===== config.mk =====
export PLATFORM = ihp-sg13g2
export DESIGN_NAME = cpu_step_ctrl_flat
export DESIGN_NICKNAME = d
export VERILOG_FILES = /design/src/rtl/cpu_step_if.sv /design/src/rtl/cpu_step_ctrl.sv /design/src/flat_wrapper.sv
export SDC_FILE = /design/constraint.sdc
export NUM_CORES = 1
export LEC_CHECK = 0
export CORE_MARGIN = 20
export CORE_UTILIZATION = 40
export CTS_BUF_LIST = sg13g2_buf_4
export CTS_CLUSTER_SIZE = 6
export DETAILED_ROUTE_END_ITERATION = 16
export DONT_BUFFER_PORTS = 1
export SKIP_LAST_GASP = 1
export SYNTH_ARGS = -nofsm -noshare
export SYNTH_HDL_FRONTEND = slang
export SYNTH_SLANG_ARGS = --single-unit

===== constraint.sdc =====
create_clock -name clkin -period 1.6 [get_ports clkin]
set_input_delay 0.32 -clock clkin [delete_from_list [all_inputs] [get_ports clkin]]
set_output_delay 0.32 -clock clkin [all_outputs]
set_load 0.1 [all_outputs]

===== src/rtl/cpu_step_if.sv =====
// ---------------------------------------------------------------------------
// cpu_step_if
// Signal bundle between the board-level controls and the CPU step clock
// generator.
//   key_n        raw step button, active-low, asynchronous to clkin
//   mode_manual  1 = manual single step, 0 = free-running auto clock
//   rate_div     auto half-period = 2**rate_div clkin cycles
//   clk_cpu      registered CPU clock for the Pipeline clockCPU input
//   cpu_edge     one clkin-cycle strobe when clk_cpu rises
//   key_db       debounced key level, active-low
//   step_count   number of clk_cpu rising edges, wraps at 16 bits
//   state        controller state code for the LEDs
// master: board / testbench side, slave: cpu_step_ctrl.
// ---------------------------------------------------------------------------
interface cpu_step_if;
    logic        key_n;
    logic        mode_manual;
    logic [3:0]  rate_div;
    logic        clk_cpu;
    logic        cpu_edge;
    logic        key_db;
    logic [15:0] step_count;
    logic [2:0]  state;

    modport master (
        output key_n, mode_manual, rate_div,
        input  clk_cpu, cpu_edge, key_db, step_count, state
    );

    modport slave (
        input  key_n, mode_manual, rate_div,
        output clk_cpu, cpu_edge, key_db, step_count, state
    );
endinterface


===== src/rtl/cpu_step_ctrl.sv =====
// ---------------------------------------------------------------------------
// cpu_step_ctrl
// Generates the CPU clock for the Pipeline core from the board clock.
// Auto mode: free-running clock with half-period 2**rate_div clkin cycles.
// Manual mode: exactly one CPU clock pulse (MAN_HI_CYC cycles high) per
// debounced button press; holding the button never repeats the step.
// Ports:
//   clkin   board clock, all logic on the rising edge
//   reset   asynchronous, active-low
//   bus     cpu_step_if.slave (key_n, mode_manual, rate_div in;
//           clk_cpu, cpu_edge, key_db, step_count, state out)
// ---------------------------------------------------------------------------
module cpu_step_ctrl #(
    parameter int unsigned DEB_CYCLES = 500000,
    parameter int unsigned DEB_W      = 20,
    parameter int unsigned MAN_HI_CYC = 4
) (
    input  logic       clkin,
    input  logic       reset,
    cpu_step_if.slave  bus
);

    typedef enum logic [2:0] {
        MAN_IDLE     = 3'd0,
        MAN_HI       = 3'd1,
        MAN_WAIT_REL = 3'd2,
        AUTO_LO      = 3'd3,
        AUTO_HI      = 3'd4
    } state_e;

    localparam int unsigned       MAN_W    = (MAN_HI_CYC > 1) ? $clog2(MAN_HI_CYC) : 1;
    localparam logic [DEB_W-1:0]  DEB_LAST = DEB_W'(DEB_CYCLES - 32'd1);
    localparam logic [MAN_W-1:0]  MAN_LAST = MAN_W'(MAN_HI_CYC - 32'd1);

    logic             key_meta_r;
    logic             key_sync_r;
    logic             mode_meta_r;
    logic             mode_sync_r;
    logic [DEB_W-1:0] deb_cnt_r;
    logic             key_db_r;
    logic             key_db_dly_r;
    logic             press_s;

    state_e           state_r;
    state_e           state_nx_s;
    logic [14:0]      phase_cnt_r;
    logic [14:0]      phase_cnt_nx_s;
    logic [3:0]       phase_lim_r;
    logic [3:0]       phase_lim_nx_s;
    logic [14:0]      phase_last_s;
    logic             phase_end_s;
    logic [MAN_W-1:0] man_cnt_r;
    logic [MAN_W-1:0] man_cnt_nx_s;

    logic             hi_nx_s;
    logic             enter_hi_s;
    logic             clk_cpu_r;
    logic             cpu_edge_r;
    logic [15:0]      step_count_r;

    // Two-flop synchronizers for the asynchronous button and mode switch.
    // They reset to "released" and "manual" so nothing moves out of MAN_IDLE
    // before the real switch level has arrived.
    always_ff @(posedge clkin or negedge reset) begin
        if (!reset) begin
            key_meta_r  <= 1'b1;
            key_sync_r  <= 1'b1;
            mode_meta_r <= 1'b1;
            mode_sync_r <= 1'b1;
        end else begin
            key_meta_r  <= bus.key_n;
            key_sync_r  <= key_meta_r;
            mode_meta_r <= bus.mode_manual;
            mode_sync_r <= mode_meta_r;
        end
    end

    // Debounce: key_db follows the synced key only after DEB_CYCLES
    // consecutive cycles of disagreement; any bounce restarts the count.
    always_ff @(posedge clkin or negedge reset) begin
        if (!reset) begin
            deb_cnt_r    <= {DEB_W{1'b0}};
            key_db_r     <= 1'b1;
            key_db_dly_r <= 1'b1;
        end else begin
            key_db_dly_r <= key_db_r;
            if (key_sync_r != key_db_r) begin
                if (deb_cnt_r == DEB_LAST) begin
                    key_db_r  <= key_sync_r;
                    deb_cnt_r <= {DEB_W{1'b0}};
                end else begin
                    deb_cnt_r <= deb_cnt_r + DEB_W'(1'b1);
                end
            end else begin
                deb_cnt_r <= {DEB_W{1'b0}};
            end
        end
    end

    // Press is the debounced 1->0 transition, one cycle wide.
    assign press_s = key_db_dly_r & ~key_db_r;

    // Last count of the current auto phase: 2**phase_lim_r - 1.
    assign phase_last_s = ~(15'h7FFF << phase_lim_r);
    assign phase_end_s  = (phase_cnt_r == phase_last_s);

    // Next-state logic; rate_div is captured whenever a new auto phase starts.
    always_comb begin
        state_nx_s     = state_r;
        phase_cnt_nx_s = phase_cnt_r;
        phase_lim_nx_s = phase_lim_r;
        man_cnt_nx_s   = man_cnt_r;
        case (state_r)
            MAN_IDLE: begin
                if (!mode_sync_r) begin
                    state_nx_s     = AUTO_LO;
                    phase_cnt_nx_s = 15'd0;
                    phase_lim_nx_s = bus.rate_div;
                end else if (press_s) begin
                    state_nx_s   = MAN_HI;
                    man_cnt_nx_s = {MAN_W{1'b0}};
                end else begin
                    state_nx_s = MAN_IDLE;
                end
            end
            MAN_HI: begin
                // Mode switch is deliberately ignored so the pulse is never cut.
                if (man_cnt_r == MAN_LAST) begin
                    state_nx_s = MAN_WAIT_REL;
                end else begin
                    man_cnt_nx_s = man_cnt_r + MAN_W'(1'b1);
                end
            end
            MAN_WAIT_REL: begin
                if (key_db_r) begin
                    state_nx_s = MAN_IDLE;
                end else begin
                    state_nx_s = MAN_WAIT_REL;
                end
            end
            AUTO_LO: begin
                // Leaving auto is only allowed here, so a high phase is never shortened.
                if (phase_end_s) begin
                    phase_cnt_nx_s = 15'd0;
                    phase_lim_nx_s = bus.rate_div;
                    if (mode_sync_r) begin
                        state_nx_s = MAN_IDLE;
                    end else begin
                        state_nx_s = AUTO_HI;
                    end
                end else begin
                    phase_cnt_nx_s = phase_cnt_r + 15'd1;
                end
            end
            AUTO_HI: begin
                if (phase_end_s) begin
                    phase_cnt_nx_s = 15'd0;
                    phase_lim_nx_s = bus.rate_div;
                    state_nx_s     = AUTO_LO;
                end else begin
                    phase_cnt_nx_s = phase_cnt_r + 15'd1;
                end
            end
            default: begin
                state_nx_s     = MAN_IDLE;
                phase_cnt_nx_s = 15'd0;
                phase_lim_nx_s = 4'd0;
                man_cnt_nx_s   = {MAN_W{1'b0}};
            end
        endcase
    end

    // Decode the high phases of the next state for the registered outputs.
    always_comb begin
        hi_nx_s    = 1'b0;
        enter_hi_s = 1'b0;
        if ((state_nx_s == MAN_HI) || (state_nx_s == AUTO_HI)) begin
            hi_nx_s    = 1'b1;
            enter_hi_s = (state_nx_s != state_r);
        end else begin
            hi_nx_s    = 1'b0;
            enter_hi_s = 1'b0;
        end
    end

    // State and phase counters.
    always_ff @(posedge clkin or negedge reset) begin
        if (!reset) begin
            state_r     <= MAN_IDLE;
            phase_cnt_r <= 15'd0;
            phase_lim_r <= 4'd0;
            man_cnt_r   <= {MAN_W{1'b0}};
        end else begin
            state_r     <= state_nx_s;
            phase_cnt_r <= phase_cnt_nx_s;
            phase_lim_r <= phase_lim_nx_s;
            man_cnt_r   <= man_cnt_nx_s;
        end
    end

    // Registered CPU clock, edge strobe and step counter, all updated on the
    // same edge so cpu_edge and the count change together with clk_cpu rising.
    always_ff @(posedge clkin or negedge reset) begin
        if (!reset) begin
            clk_cpu_r    <= 1'b0;
            cpu_edge_r   <= 1'b0;
            step_count_r <= 16'd0;
        end else begin
            clk_cpu_r    <= hi_nx_s;
            cpu_edge_r   <= enter_hi_s;
            step_count_r <= step_count_r + {15'd0, enter_hi_s};
        end
    end

    assign bus.clk_cpu    = clk_cpu_r;
    assign bus.cpu_edge   = cpu_edge_r;
    assign bus.key_db     = key_db_r;
    assign bus.step_count = step_count_r;
    assign bus.state      = state_r;

endmodule


===== src/flat_wrapper.sv =====
// flat-port wrapper written by rule: the top's interface ports become plain ports
module cpu_step_ctrl_flat 
#(
    parameter int unsigned DEB_CYCLES = 500000,
    parameter int unsigned DEB_W      = 20,
    parameter int unsigned MAN_HI_CYC = 4
)
  (clkin, reset, bus_key_n, bus_mode_manual, bus_rate_div, bus_clk_cpu, bus_cpu_edge, bus_key_db, bus_step_count, bus_state);
  cpu_step_if bus_i ();
  input  logic clkin;
  input  logic reset;
  input wire logic [$bits(bus_i.key_n)-1:0] bus_key_n;
  input wire logic [$bits(bus_i.mode_manual)-1:0] bus_mode_manual;
  input wire logic [$bits(bus_i.rate_div)-1:0] bus_rate_div;
  output wire logic [$bits(bus_i.clk_cpu)-1:0] bus_clk_cpu;
  output wire logic [$bits(bus_i.cpu_edge)-1:0] bus_cpu_edge;
  output wire logic [$bits(bus_i.key_db)-1:0] bus_key_db;
  output wire logic [$bits(bus_i.step_count)-1:0] bus_step_count;
  output wire logic [$bits(bus_i.state)-1:0] bus_state;
  assign bus_i.key_n = bus_key_n;
  assign bus_i.mode_manual = bus_mode_manual;
  assign bus_i.rate_div = bus_rate_div;
  assign bus_clk_cpu = bus_i.clk_cpu;
  assign bus_cpu_edge = bus_i.cpu_edge;
  assign bus_key_db = bus_i.key_db;
  assign bus_step_count = bus_i.step_count;
  assign bus_state = bus_i.state;
  cpu_step_ctrl #(.DEB_CYCLES(DEB_CYCLES), .DEB_W(DEB_W), .MAN_HI_CYC(MAN_HI_CYC)) u_core (.clkin(clkin), .reset(reset), .bus(bus_i));
endmodule

# Word level (Yosys, flattened, before mapping)
# Index checks and enable logic that the tools add are counted.
# word_totals
out_inout_bits,22
regBits,68
wordCells,71
in_bits,8
# op_classes
bitwise_logic,5
mux,22
n_reduce_logical,9
addsub,4
shifts,1
n_eq_ne,16
# op_table
cell,n
case mux 15 bit (3 select lines),1
2-to-1 mux 20 bit,2
2-to-1 mux 15 bit,2
adder 20 x 1 -> 20 bit (second input constant),1
== test 20 x 19 -> 1 bit (second input constant),1
adder 16 x 1 -> 16 bit,1
adder 15 x 1 -> 15 bit (second input constant),1
== test 15 bit,1
2-to-1 mux 3 bit,5
NOT 15 bit,1
case mux 3 bit (5 select lines),1
left shift 15 x 4 -> 15 bit (first input constant),1
case mux 4 bit (3 select lines),1
2-to-1 mux 2 bit,4
2-to-1 mux 4 bit,2
== test 3 x 1 -> 1 bit (second input constant),2
== test 3 x 2 -> 1 bit (second input constant),2
== test 3 bit (second input constant),2
!= test 2 x 1 -> 1 bit (second input constant),3
case mux 2 bit (3 select lines),1
!= test 2 bit (second input constant),2
AND reduction 2 bit,2
AND reduction 4 bit,1
OR reduction 2 bit,2
other kinds (11),15

# Logic depth before layout (Yosys ltp)
# Gate-level depths: netlist of run 1.
# depth
ltp_word,9
depth_mapped,12
ltp_nobuf,8

# Worst setup path before layout of run 1
# No wires, ideal clock.
# synth_path
kind,register to register
start,reg u_core.state_r[1] (netlist: u_core.bus.state[1])
end,reg u_core.phase_cnt_r[14]
stages_incl_launch_ff,10
t_required_ns,1.479
setup_slack_ns,-0.287
synth_period_minus_slack_ns,1.887
arrival_time_ns,1.766
n_path_buf,1
setup_ns,0.121
path_cell_list,dfrbpq_1 -> buf_2 -> a21oi_1 -> o21ai_1 -> and4_1 -> nand4_1 -> nor3_2 -> nand3_1 -> xor2_1 -> nor2_1
# synth_via
elab_chain_cells,4
elab_cells_between_ends,11
classes_between,eq/ne: 5; mux: 1; bitwise: 1; reduce/logical: 4
# synth_rtl
element,line_no,text
"start, declared",cpu_step_ctrl.sv:44,state_e state_r;
"start signal, assigned",cpu_step_ctrl.sv:194,state_r <= state_nx_s;
"parallel branches: the longest is 4 deep, another holds case mux 15 bit (3 select lines)",--,
"end signal, assigned",cpu_step_ctrl.sv:195,phase_cnt_r <= phase_cnt_nx_s;
"end, declared",cpu_step_ctrl.sv:46,logic [14:0] phase_cnt_r;
# Parallel ways; which one is timed is not known.
# A chain may end at the register's enable or synchronous reset.

# Worst setup path in the final report of run 1
# layout_path
start,reg u_core.phase_lim_r[3]
end,reg u_core.step_count_r[2] (netlist: u_core.bus.step_count[2])
# layout_via
elab_chain_cells,9
elab_cells_between_ends,12
classes_between,add/sub: 1; eq/ne: 4; shift: 1; mux: 4; bitwise: 1; reduce/logical: 1
# layout_rtl
element,line_no,text
"start, declared",cpu_step_ctrl.sv:48,logic [3:0] phase_lim_r;
"start signal, assigned",cpu_step_ctrl.sv:196,phase_lim_r <= phase_lim_nx_s;
left shift 15 x 4 -> 15 bit (*),cpu_step_ctrl.sv:104,assign phase_last_s = ~(15'h7FFF << phase_lim_r);
NOT 15 bit (*),cpu_step_ctrl.sv:104,
== test 15 bit (*),cpu_step_ctrl.sv:105,assign phase_end_s = (phase_cnt_r == phase_last_s);
2-to-1 mux 3 bit (on tied branches),"cpu_step_ctrl.sv:156, cpu_step_ctrl.sv:143",
case mux 3 bit (5 select lines) (*),cpu_step_ctrl.sv:113,case (state_r)
== test 3 x 1 -> 1 bit or == test 3 bit (tied branches),cpu_step_ctrl.sv:177,if ((state_nx_s == MAN_HI) || (state_nx_s == AUTO_HI)) begin
logical OR 1 bit,cpu_step_ctrl.sv:177,
2-to-1 mux 1 bit (*),cpu_step_ctrl.sv:177,
adder 16 x 1 -> 16 bit (*),cpu_step_ctrl.sv:211,"step_count_r <= step_count_r + {15'd0, enter_hi_s};"
"end signal, assigned",cpu_step_ctrl.sv:211,
"end, declared",cpu_step_ctrl.sv:59,logic [15:0] step_count_r;
# Every way passes the cells marked *; elsewhere a longest branch is shown, timed or not.

==> flow_summary_export.csv, run 1 <==
group,metric,value,unit
pwr,internal_power,0.00358,W
route,metal2_length,5600,µm
timing,worst_pin_slew,0.495,ns
timing,relSlewSlack,0.803,
cts,cts_hold_buf,0,
setup_path,worstPathArrival,1.79,ns
cts,htreeDepth,4,
synth,netlist_instances,374,
timing,finalHoldViolCount,0,
cts,numCtsBuffers,17,
pwr,pwr-share-seq,0.549,
floorplanning,rows,32,
synth,ys_seq_elements,68,
cts,clock_latency,0.28,ns
synth,synthFlopType,"dfrbpq_1",
setup_path,startpoint_type,"register",
status,violations,"max-fanout violations, negative setup slack",
timing,setup_viol,10,
cts,cts_tree,"built",
timing,drv_fanout,1,
pwr,ir_drop,7.91,mV
synth,yosysWarnings,1,
placement,io_buffers,0,
synth,syn_avg_cell_area,17.1,µm²
timing,finalCritPeriodShare,1.02,
pwr,switching_share,0.291,
timing,final-max-slew-violation-count,0,
floorplanning,initial_core_util,0.419,
route,drtPass1Iterations,4,
route,drcViolationCount,0,
placement,place_area,6840,µm²
placement,pre_cts_ws,-0.106,ns
cts,clockRootBuffer,"buf_4",
pwr,p_comb_frac,0.284,
run,maxCapViolCount,0,
floorplanning,design.die.area,27700,µm²
timing,whs,0.0798,ns
route,viasPerCell,5.96,
setup_path,crit_type,"register to register",
status,status,"finished with violations",
route,metal4_length,315,µm
global_route,grt_pass1_vias,2840,
timing,fin_ws,-0.0394,ns
synth,synth.area.top_cells,"dfrbpq_1 (52%), xnor2_1 (7.5%), nor2_1 (6.1%)",
placement,hpwlAfterDp,7300,µm
hold_path,hold_path_class,"primary input to register",
route,first_iter_violations,107,
cts,clkTransAtPathRegs,0.05,ns
pwr,p_sw,0.00147,W
timing,finalClockSkew,0.00851,ns
timing,min_period,1.64,ns
cells_and_area,drive_gt1_frac,0.122,
global_route,grt_pass1_wl,16800,µm
timing,rsz0062_at_grt,"true",
route,ant_nets,0,
floorplanning,die_w,166,µm
synth,synth_nets,382,
route,vias,2833,
synth,yosys.area.top_type,"dfrbpq_1",
global_route,grt_util_all_layers,0.0520,
cells_and_area,syn2layout_area_growth,15.7,%
synth,netlist_area,6380,µm²
floorplanning,die_h,166,µm
global_route,grt_overflow_total,0,
route,wirelength,10400,µm
cts,clock_sinks,68,
route,wl_per_cell,22.0,µm
pwr,p_leak,525,nW
global_route,antenna_found_initial,0,
setup_path,cp.required,1.75,ns
cells_and_area,final_area,7380,µm²
pwr,p_clk_frac,0.167,
floorplanning,core_region_area,15200,µm²
pwr,power_density,684,nW/µm²
placement,gp_congestion,0.496,
cells_and_area,fill_cells,879,
setup_path,crit_fanout,8,
setup_path,cp-end-kind,"register",
cells_and_area,diodes,0,
floorplanning,taps,0,
cts,cts_buffer_depth,2,
global_route,grt_max_degree,69,
synth,ys_seq_area_frac,0.522,
route,wl_metal3,4490,µm
synth,synth_cell_types,31,
cells_and_area,final_nets,470,
floorplanning,ios,30,
timing,fmax,610,MHz
synth,synth_top_area_frac,0.522,
[stage by stage]
step                      power [W]  setup TNS [ns]  cells   util
after floorplan             0.00377         -0.0417    374      -
after global placement      0.00413          -0.665    429  0.450
after detailed placement    0.00415           -1.52    429  0.450
after CTS                   0.00503          -0.217    462  0.475
after global routing        0.00528           -2.63    475  0.485
final                       0.00505          -0.246    475  0.485
[worst paths after layout]
kind / start / end / slack (ns) / cells past startpoint
max: u_core.phase_lim_r[3] / u_core.bus.step_count[2] / -0.04 / 11
min: bus_key_n / u_core.key_meta_r / 0.08 / 1
min reg2reg: u_core.key_meta_r / u_core.key_sync_r / 0.20 / 0
max reg2reg: u_core.phase_lim_r[3] / u_core.bus.step_count[2] / -0.04 / 11
min in group asynchronous: reset / u_core.deb_cnt_r[4] / 0.14 / 0
max in group asynchronous: reset / u_core.phase_cnt_r[3] / 1.42 / 0
[worst max-delay path, stage by stage, from the launching register on]
cell and delay [ns]:
dfrbpq_2 0.21, buf_4 0.12, inv_1 0.07, o21ai_1 0.11, a22oi_1 0.10, a221oi_1 0.11, nand4_1 0.16, buf_2 0.12
buf_2 0.08, mux2_2 0.17, nand3b_1 0.12, xnor2_1 0.12
[sequential cells by signal, indices dropped and copies added (netlist names)]
signal / flops
u_core.key_sync_r: 1
u_core.deb_cnt_r: 20
u_core.bus.step_count: 16
u_core.bus.key_db: 1
u_core.bus.state: 3
u_core.bus.cpu_edge: 1
u_core.mode_sync_r: 1
u_core.phase_lim_r: 4
u_core.bus.clk_cpu: 1
u_core.mode_meta_r: 1
u_core.man_cnt_r: 2
u_core.phase_cnt_r: 15
u_core.key_meta_r: 1
u_core.key_db_dly_r: 1
[cells in the final DEF (no fill, tap or decap), types with 9 or more instances in the layout]
cell,instances
a21oi_1,16
buf_1,59
buf_2,12
buf_4,19
dfrbpq_1,63
inv_1,44
nand2_1,26
nand2b_1,10
nand3_1,19
nand4_1,9
nor2_1,48
o21ai_1,17
xnor2_1,33
xor2_1,17
[layer usage]
metal   part of all wire  global-route usage
Metal4             0.030                   0
Metal3              0.43              0.0855
Metal2              0.54               0.127
Metal5            0.0031                   0
[cells in the mapped netlist, types with 6 or more instances]
cell and instances:
nor2_1 54, mux2_1 6, nand3_1 19, o21ai_1 17, xor2_1 17, inv_1 29
nor2b_1 6, nand4_1 9, nor3_1 8, a21oi_1 16, a22oi_1 8, nand2b_1 10
dfrbpq_1 68, nand2_1 27, xnor2_1 33
[cell families after synthesis]
logic type	share of synthesized area
flops	0.522
compound gates	0.0796
mux	0.0171
xor+xnor	0.114
buf+inv	0.0421
simple gates	0.225
[power by group through the flow]
stage | combinational (W) | sequential, W | clock [W]
2_1_floorplan | 0.000710 | 0.00306 | 0
3_3_place_gp | 0.00133 | 0.00280 | 0
3_5_place_dp | 0.00135 | 0.00280 | 0
4_1_cts | 0.00138 | 0.00278 | 0.000871
5_1_grt | 0.00155 | 0.00279 | 0.000942
6_report | 0.00144 | 0.00277 | 0.000843
[timing repair]
item / CTS / global route
gates cloned: 0 / 0
resized for setup: 12 / 13
setup buffers: 1 / 13
pin swaps: 6 / 17
endpoints found under the setup margin: 29 / 38
[cell type report]
| cell class | count | area [µm²] | area share |
|---|---|---|---|
| flip-flops and latches | 68 | 3340 | 0.452 |
| inverters | 29 | 158 | 0.0214 |
| clock buffers | 17 | 247 | 0.0334 |
| multi-input cells | 267 | 2830 | 0.383 |
| clock inverters | 15 | 81.6 | 0.0111 |
| repair buffers | 79 | 729 | 0.0988 |
(Power assumes the default switching activity.)
==> inputs of run 2 (changes only) <==
clock period = 1.74 ns   (was 1.6 ns; I/O delays follow)
==> flow_summary_export.csv, run 2 (synthesized netlist as in run 1, its figures left out) <==
group,metric,value,unit
status,status,"finished with violations",
route,ant_nets,0,
route,vias,2724,
cts,clock_latency,0.28,ns
timing,drv_fanout,1,
setup_path,slowest_stage,"or4_1",
cts,htreeDepth,4,
status,violations,"max-fanout violations",
placement,gp_congestion,0.492,
floorplanning,ios,30,
setup_path,path_cells,"or4_1 -> nor4_2 -> a22oi_1 -> nor4_2 -> nand4_1 -> buf_2 -> mux2_1 -> buf_4 -> nor4_2 -> xor2_1",
run,maxCapViolCount,0,
route,drtPass1Iterations,5,
global_route,antenna_found_initial,0,
setup_path,crit_fanout,8,
cts,clockRootBuffer,"buf_4",
timing,fmax,588,MHz
cells_and_area,final_util,0.465,
timing,finalHoldViolCount,0,
pwr,total_power,0.00453,W
route,wirelength,10300,µm
cts,numCtsBuffers,17,
timing,finalClockSkew,0.00816,ns
floorplanning,design.die.area,27700,µm²
cts,clock_sinks,68,
setup_path,cp.required,1.89,ns
global_route,grt_overflow_total,0,
cells_and_area,final_nets,440,
global_route,grt_util_all_layers,0.0518,
cts,cts_tree,"built",
placement,place_inst,409,
route,drcViolationCount,0,
cells_and_area,largest_reg_flops,20,
global_route,grt_max_degree,69,
timing,setup_viol,0,
floorplanning,initial_core_util,0.419,
cells_and_area,final_cell_mix,"dfrbpq_1 (64), nor2_1 (54), inv_1 (42)",
pwr,p_leak,540,nW
timing,worst_pin_slew,0.483,ns
pwr,power_density,642,nW/µm²
hold_path,hold_path_class,"primary input to register",
floorplanning,taps,0,
setup_path,worstPathArrival,1.85,ns
floorplanning,rows,32,
floorplanning,die_w,166,µm
cts,clkTransAtPathRegs,0.04,ns
floorplanning,die_h,166,µm
cells_and_area,syn2layout_area_growth,10.7,%
placement,hpwlAfterDp,7410,µm
cells_and_area,top_register,"u_core.deb_cnt_r",
floorplanning,core_region_area,15200,µm²
setup_path,crit_type,"register to register",
timing,relSlewSlack,0.807,
timing,min_period,1.70,ns
cells_and_area,diodes,0,
timing,final-max-slew-violation-count,0,
pwr,ir_drop,10.6,mV
cells_and_area,instances_no_fill,445,
placement,io_buffers,0,
setup_path,cp-end-kind,"register",
timing,rsz0062_at_grt,"true",
setup_path,cp_common_cell,"nor4_2",
cts,cts_buffer_depth,2,
global_route,grt_pass1_wl,16800,µm
cells_and_area,final_common_cell,"dfrbpq_1",
global_route,grt_pass1_vias,2818,
cells_and_area,drive_gt1_frac,0.103,
cells_and_area,final_area,7070,µm²
route,wl_per_cell,23.1,µm
route,first_iter_violations,95,
placement,place_area,6660,µm²
timing,finalCritPeriodShare,0.978,
route,viasPerCell,6.12,
setup_path,startpoint_type,"register",
setup_path,worst_path_largest_cell_delay,0.23,ns
## run 2: cell count changes in the layout (fill, tap and decap cells not counted), moves of 2 or more
cell,change
inv_2,+2
nor2_1,+6
inv_1,-2
nor2_2,-6
buf_8,-2
buf_2,-5
buf_1,-23
## run 2: report_power, final
group	internal (W)	switching, W
clock network	0.000381	0.000390
logic	0.000442	0.000759
registers	0.00238	0.000178
## run 2: per-stage QoR
stage          setup WS, ns  hold slack [ns]  setup TNS (ns)
2_1_floorplan        0.0174            0.184               0
3_3_place_gp         0.0113            0.185               0
3_5_place_dp        0.00475            0.184               0
4_1_cts             0.00194            0.100               0
5_1_grt             -0.0498           0.0737          -0.102
6_report             0.0384            0.110               0
## run 2: worst paths after layout
path	start	to	slack [ns]	depth (start not counted)
setup / recovery	u_core.phase_cnt_r[8]	u_core.bus.step_count[15]	0.04	10
max in group asynchronous	reset	u_core.phase_lim_r[1]	1.52	0
hold reg to reg	u_core.key_meta_r	u_core.key_sync_r	0.20	0
hold / removal	bus_mode_manual	u_core.mode_meta_r	0.11	1
min in group asynchronous	reset	u_core.deb_cnt_r[2]	0.17	0
setup reg to reg	u_core.phase_cnt_r[8]	u_core.bus.step_count[15]	0.04	10
## run 2: worst max-delay path: cells and delay by family, from the launching register on
kind / cells / cell delay (ns)
AND/OR/NAND/NOR: 5 / 0.75
multiplexers: 1 / 0.15
AO/OA/AOI/OAI: 1 / 0.12
flip-flops: 1 / 0.18
buffers and inverters: 2 / 0.24
XOR/XNOR: 1 / 0.13
## run 2: final cells by class
cell class	count	area, µm²
Sequential cell	68	3340
Clock buffer	17	247
Multi-Input combinational cell	267	2800
Clock inverter	15	81.6
Timing Repair Buffer	49	439
Fill cell	894	8140
Inverter	29	161
## run 2: metal layers
metal	track usage	part of all wire	vias up	wire, µm
Metal4	0	0.033	2	343
Metal5	0	0.0016	-	16
Metal1	-	-	1441	-
Metal2	0.126	0.54	1194	5540
Metal3	0.0859	0.43	87	4380
## run 2: what timing repair did
action / in CTS / in global routing
pin swaps: 2 / 9
setup buffers: 0 / 4
endpoints found under the setup margin: 4 / 26
gates resized for setup: 3 / 10
hold buffers: 0 / 0
==> inputs of run 3 (changes only) <==
ABC_AREA = 1   (was default)
==> flow_summary_export.csv, run 3 <==
group,metric,value,unit
synth,ys_seq_elements,68,
setup_path,startpoint_type,"register",
global_route,grt_pass1_vias,3232,
pwr,p_leak,490,nW
setup_path,worst_path_largest_cell_delay,0.23,ns
synth,synth.area.top_cells,"dfrbpq_1 (53%), nor2_1 (8.2%), nand2_1 (8.1%)",
cts,cts_hold_buf,0,
synth,ys_seq_area_frac,0.533,
pwr,pwr-share-seq,0.505,
global_route,antenna_found_initial,0,
pwr,internal_power,0.00345,W
cells_and_area,final_util,0.518,
cells_and_area,diodes,0,
route,vias,3169,
cells_and_area,largest_reg_flops,20,
setup_path,cp_common_cell,"nand2_1",
floorplanning,initial_core_util,0.414,
pwr,p_clk_frac,0.151,
cells_and_area,top_register,"u_core.deb_cnt_r",
route,wl_per_cell,19.0,µm
setup_path,cp-end-kind,"register",
synth,syn_avg_cell_area,14.7,µm²
timing,fin_ws,-0.730,ns
route,ant_nets,0,
synth,synthFlopType,"dfrbpq_1",
timing,finalCritPeriodShare,1.42,
timing,finalClockSkew,0.00616,ns
synth,synth_common_cells,"inv_1 (71), nor2_1 (71), nand2_1 (70)",
synth,synth_nets,432,
pwr,ir_drop,10.3,mV
cts,numCtsBuffers,17,
setup_path,worstPathArrival,2.63,ns
timing,setup_viol,33,
cts,cts_tree,"built",
cells_and_area,syn2layout_area_growth,25.2,%
floorplanning,die_w,165,µm
timing,fmax,405,MHz
setup_path,cp_top_family,"simple AND/OR/NAND/NOR gates",
global_route,grt_pass1_wl,18000,µm
timing,final-max-slew-violation-count,0,
route,first_iter_violations,101,
setup_path,r2r.worst_path.cells,22,
floorplanning,core_region_area,15100,µm²
route,viasPerCell,5.34,
synth,synth_cell_types,25,
placement,pre_cts_ws,-0.772,ns
global_route,grt_max_degree,69,
cts,clock_sinks,68,
cells_and_area,drive_gt1_frac,0.165,
placement,place_inst,530,
cts,clockRootBuffer,"buf_4",
pwr,p_sw,0.00156,W
timing,worst_pin_slew,0.484,ns
cells_and_area,final_cell_mix,"buf_1 (132), inv_1 (72), nor2_1 (64)",
floorplanning,ios,30,
status,status,"finished with violations",
global_route,grt_util_all_layers,0.0574,
timing,drv_fanout,1,
setup_path,reg2reg_to,"u_core.bus.step_count[15]",
route,wirelength,11300,µm
setup_path,crit_type,"register to register",
setup_path,rrSetupSlack,-0.73,ns
setup_path,worstPathBufferInverterCount,2,
placement,hpwlAfterDp,7990,µm
cts,clkTransAtPathRegs,0.04,ns
pwr,switching_share,0.311,
timing,rsz0062_at_grt,"true",
setup_path,reg2reg_from,"u_core.phase_lim_r[3]",
floorplanning,die_h,165,µm
cells_and_area,final_nets,592,
floorplanning,taps,0,
route,drcViolationCount,0,
timing,min_period,2.47,ns
placement,io_buffers,0,
setup_path,slowest_stage,"dfrbpq_2",
hold_path,hold_path_class,"primary input to register",
pwr,p_comb_frac,0.344,
cells_and_area,instances_no_fill,594,
global_route,grt_overflow_total,0,
synth,netlist_area,6250,µm²
synth,yosysWarnings,1,
timing,relSlewSlack,0.807,
setup_path,path_cells,"nor2_2 -> inv_2 -> o21ai_1 -> nand2_1 -> nor2_2 -> nand2_2 -> nor2b_2 -> nand3_1 -> nand2_1 -> nand2_1 -> nand2_1 -> nand2_1 -> nand2_1 -> nand4_1 -> nor3_2 -> nand4_1 -> nor3_2 -> nand4_1 -> buf_2 -> nor3_2 -> nand3_1 -> nand2_1",
setup_path,crit_fanout,7,
cells_and_area,final_area,7820,µm²
synth,synth_top_area_frac,0.533,
cts,clock_latency,0.28,ns
synth,netlist_instances,424,
status,violations,"max-fanout violations, negative setup slack",
cells_and_area,final_common_cell,"buf_1",
timing,finalHoldViolCount,0,
setup_path,cp.depth,22,
floorplanning,design.die.area,27200,µm²
placement,place_area,7050,µm²
cells_and_area,fill_cells,877,
run,maxCapViolCount,0,
synth,yosys.area.top_type,"dfrbpq_1",
cts,htreeDepth,4,
timing,tns,-8.50,ns
pwr,power_density,640,nW/µm²
floorplanning,rows,32,
cts,cts_buffer_depth,2,
placement,gp_congestion,0.499,
setup_path,cp.required,1.90,ns
setup_path,crit_start,"u_core.phase_lim_r[3]",
setup_path,critPathCapture,"u_core.bus.step_count[15]",
route,drtPass1Iterations,4,
run 3: cell count changes in the layout (fill, tap and decap cells not counted), moves of 9 or more:
cell	delta
buf_1	+96
inv_1	+30
nand2_1	+27
nor3_1	+26
xnor2_1	-26
nand2_2	+21
xor2_1	-12
nand2b_1	-10
nor2_1	+10
nor2_2	+10
a21oi_1	-9
inv_2	+9
run 3: final cells by class:
cell class                      count  area, µm²  area share
Timing Repair Buffer              148       1210       0.155
Clock inverter                     12       65.3     0.00835
Inverter                           72        417      0.0533
Clock buffer                       17        247      0.0315
Sequential cell                    68       3340       0.427
Multi-Input combinational cell    277       2540       0.324
run 3: how the worst min path moves through the flow:
stage,start,end,slack (ns),cells after the start
final,bus_key_n,u_core.key_meta_r,0.12,1
after CTS,bus_key_n,u_core.key_meta_r,0.1,1
after detailed placement,u_core.key_meta_r,u_core.key_sync_r,0.19,0
after floorplan,u_core.key_meta_r,u_core.key_sync_r,0.18,0
after global placement,u_core.mode_meta_r,u_core.mode_sync_r,0.18,0
after global routing,bus_key_n,u_core.key_meta_r,0.08,1
run 3: what timing repair did:
item / 4_1_cts / 5_1_grt
setup buffers: 28 / 18
gates resized for setup: 7 / 38
endpoints found under the setup margin: 16 / 44
cloned: 0 / 0
pin swaps: 7 / 8
run 3: power by group through the flow:
stage	Clock, W	Combinational [W]	Sequential (W)
detailed placement	0	0.00145	0.00255
global route	0.000843	0.00187	0.00254
floorplan	0	0.000731	0.00284
finish	0.000756	0.00172	0.00253
CTS	0.000776	0.00149	0.00253
global placement	0	0.00141	0.00255
run 3: logic make-up after synthesis:
| logic type | share of synthesized area |
|---|---|
| mux | 0.00290 |
| xor+xnor | 0.0279 |
| flops | 0.533 |
| simple gates | 0.311 |
| buf+inv | 0.0824 |
| compound gates | 0.0424 |
run 3: metal layers:
layer   wire length [µm]  GRT usage  vias to the layer above
Metal5                 0          0                        -
Metal1                 -          -                     1724
Metal2              6260      0.138                     1377
Metal3              4710     0.0960                       68
Metal4               289          0                        0
run 3: through the flow:
step           total power, W  hold WS [ns]
6_report              0.00501         0.116
5_1_grt               0.00526        0.0784
4_1_cts               0.00480        0.0983
3_5_place_dp          0.00400         0.187
3_3_place_gp          0.00396         0.185
2_1_floorplan         0.00357         0.184
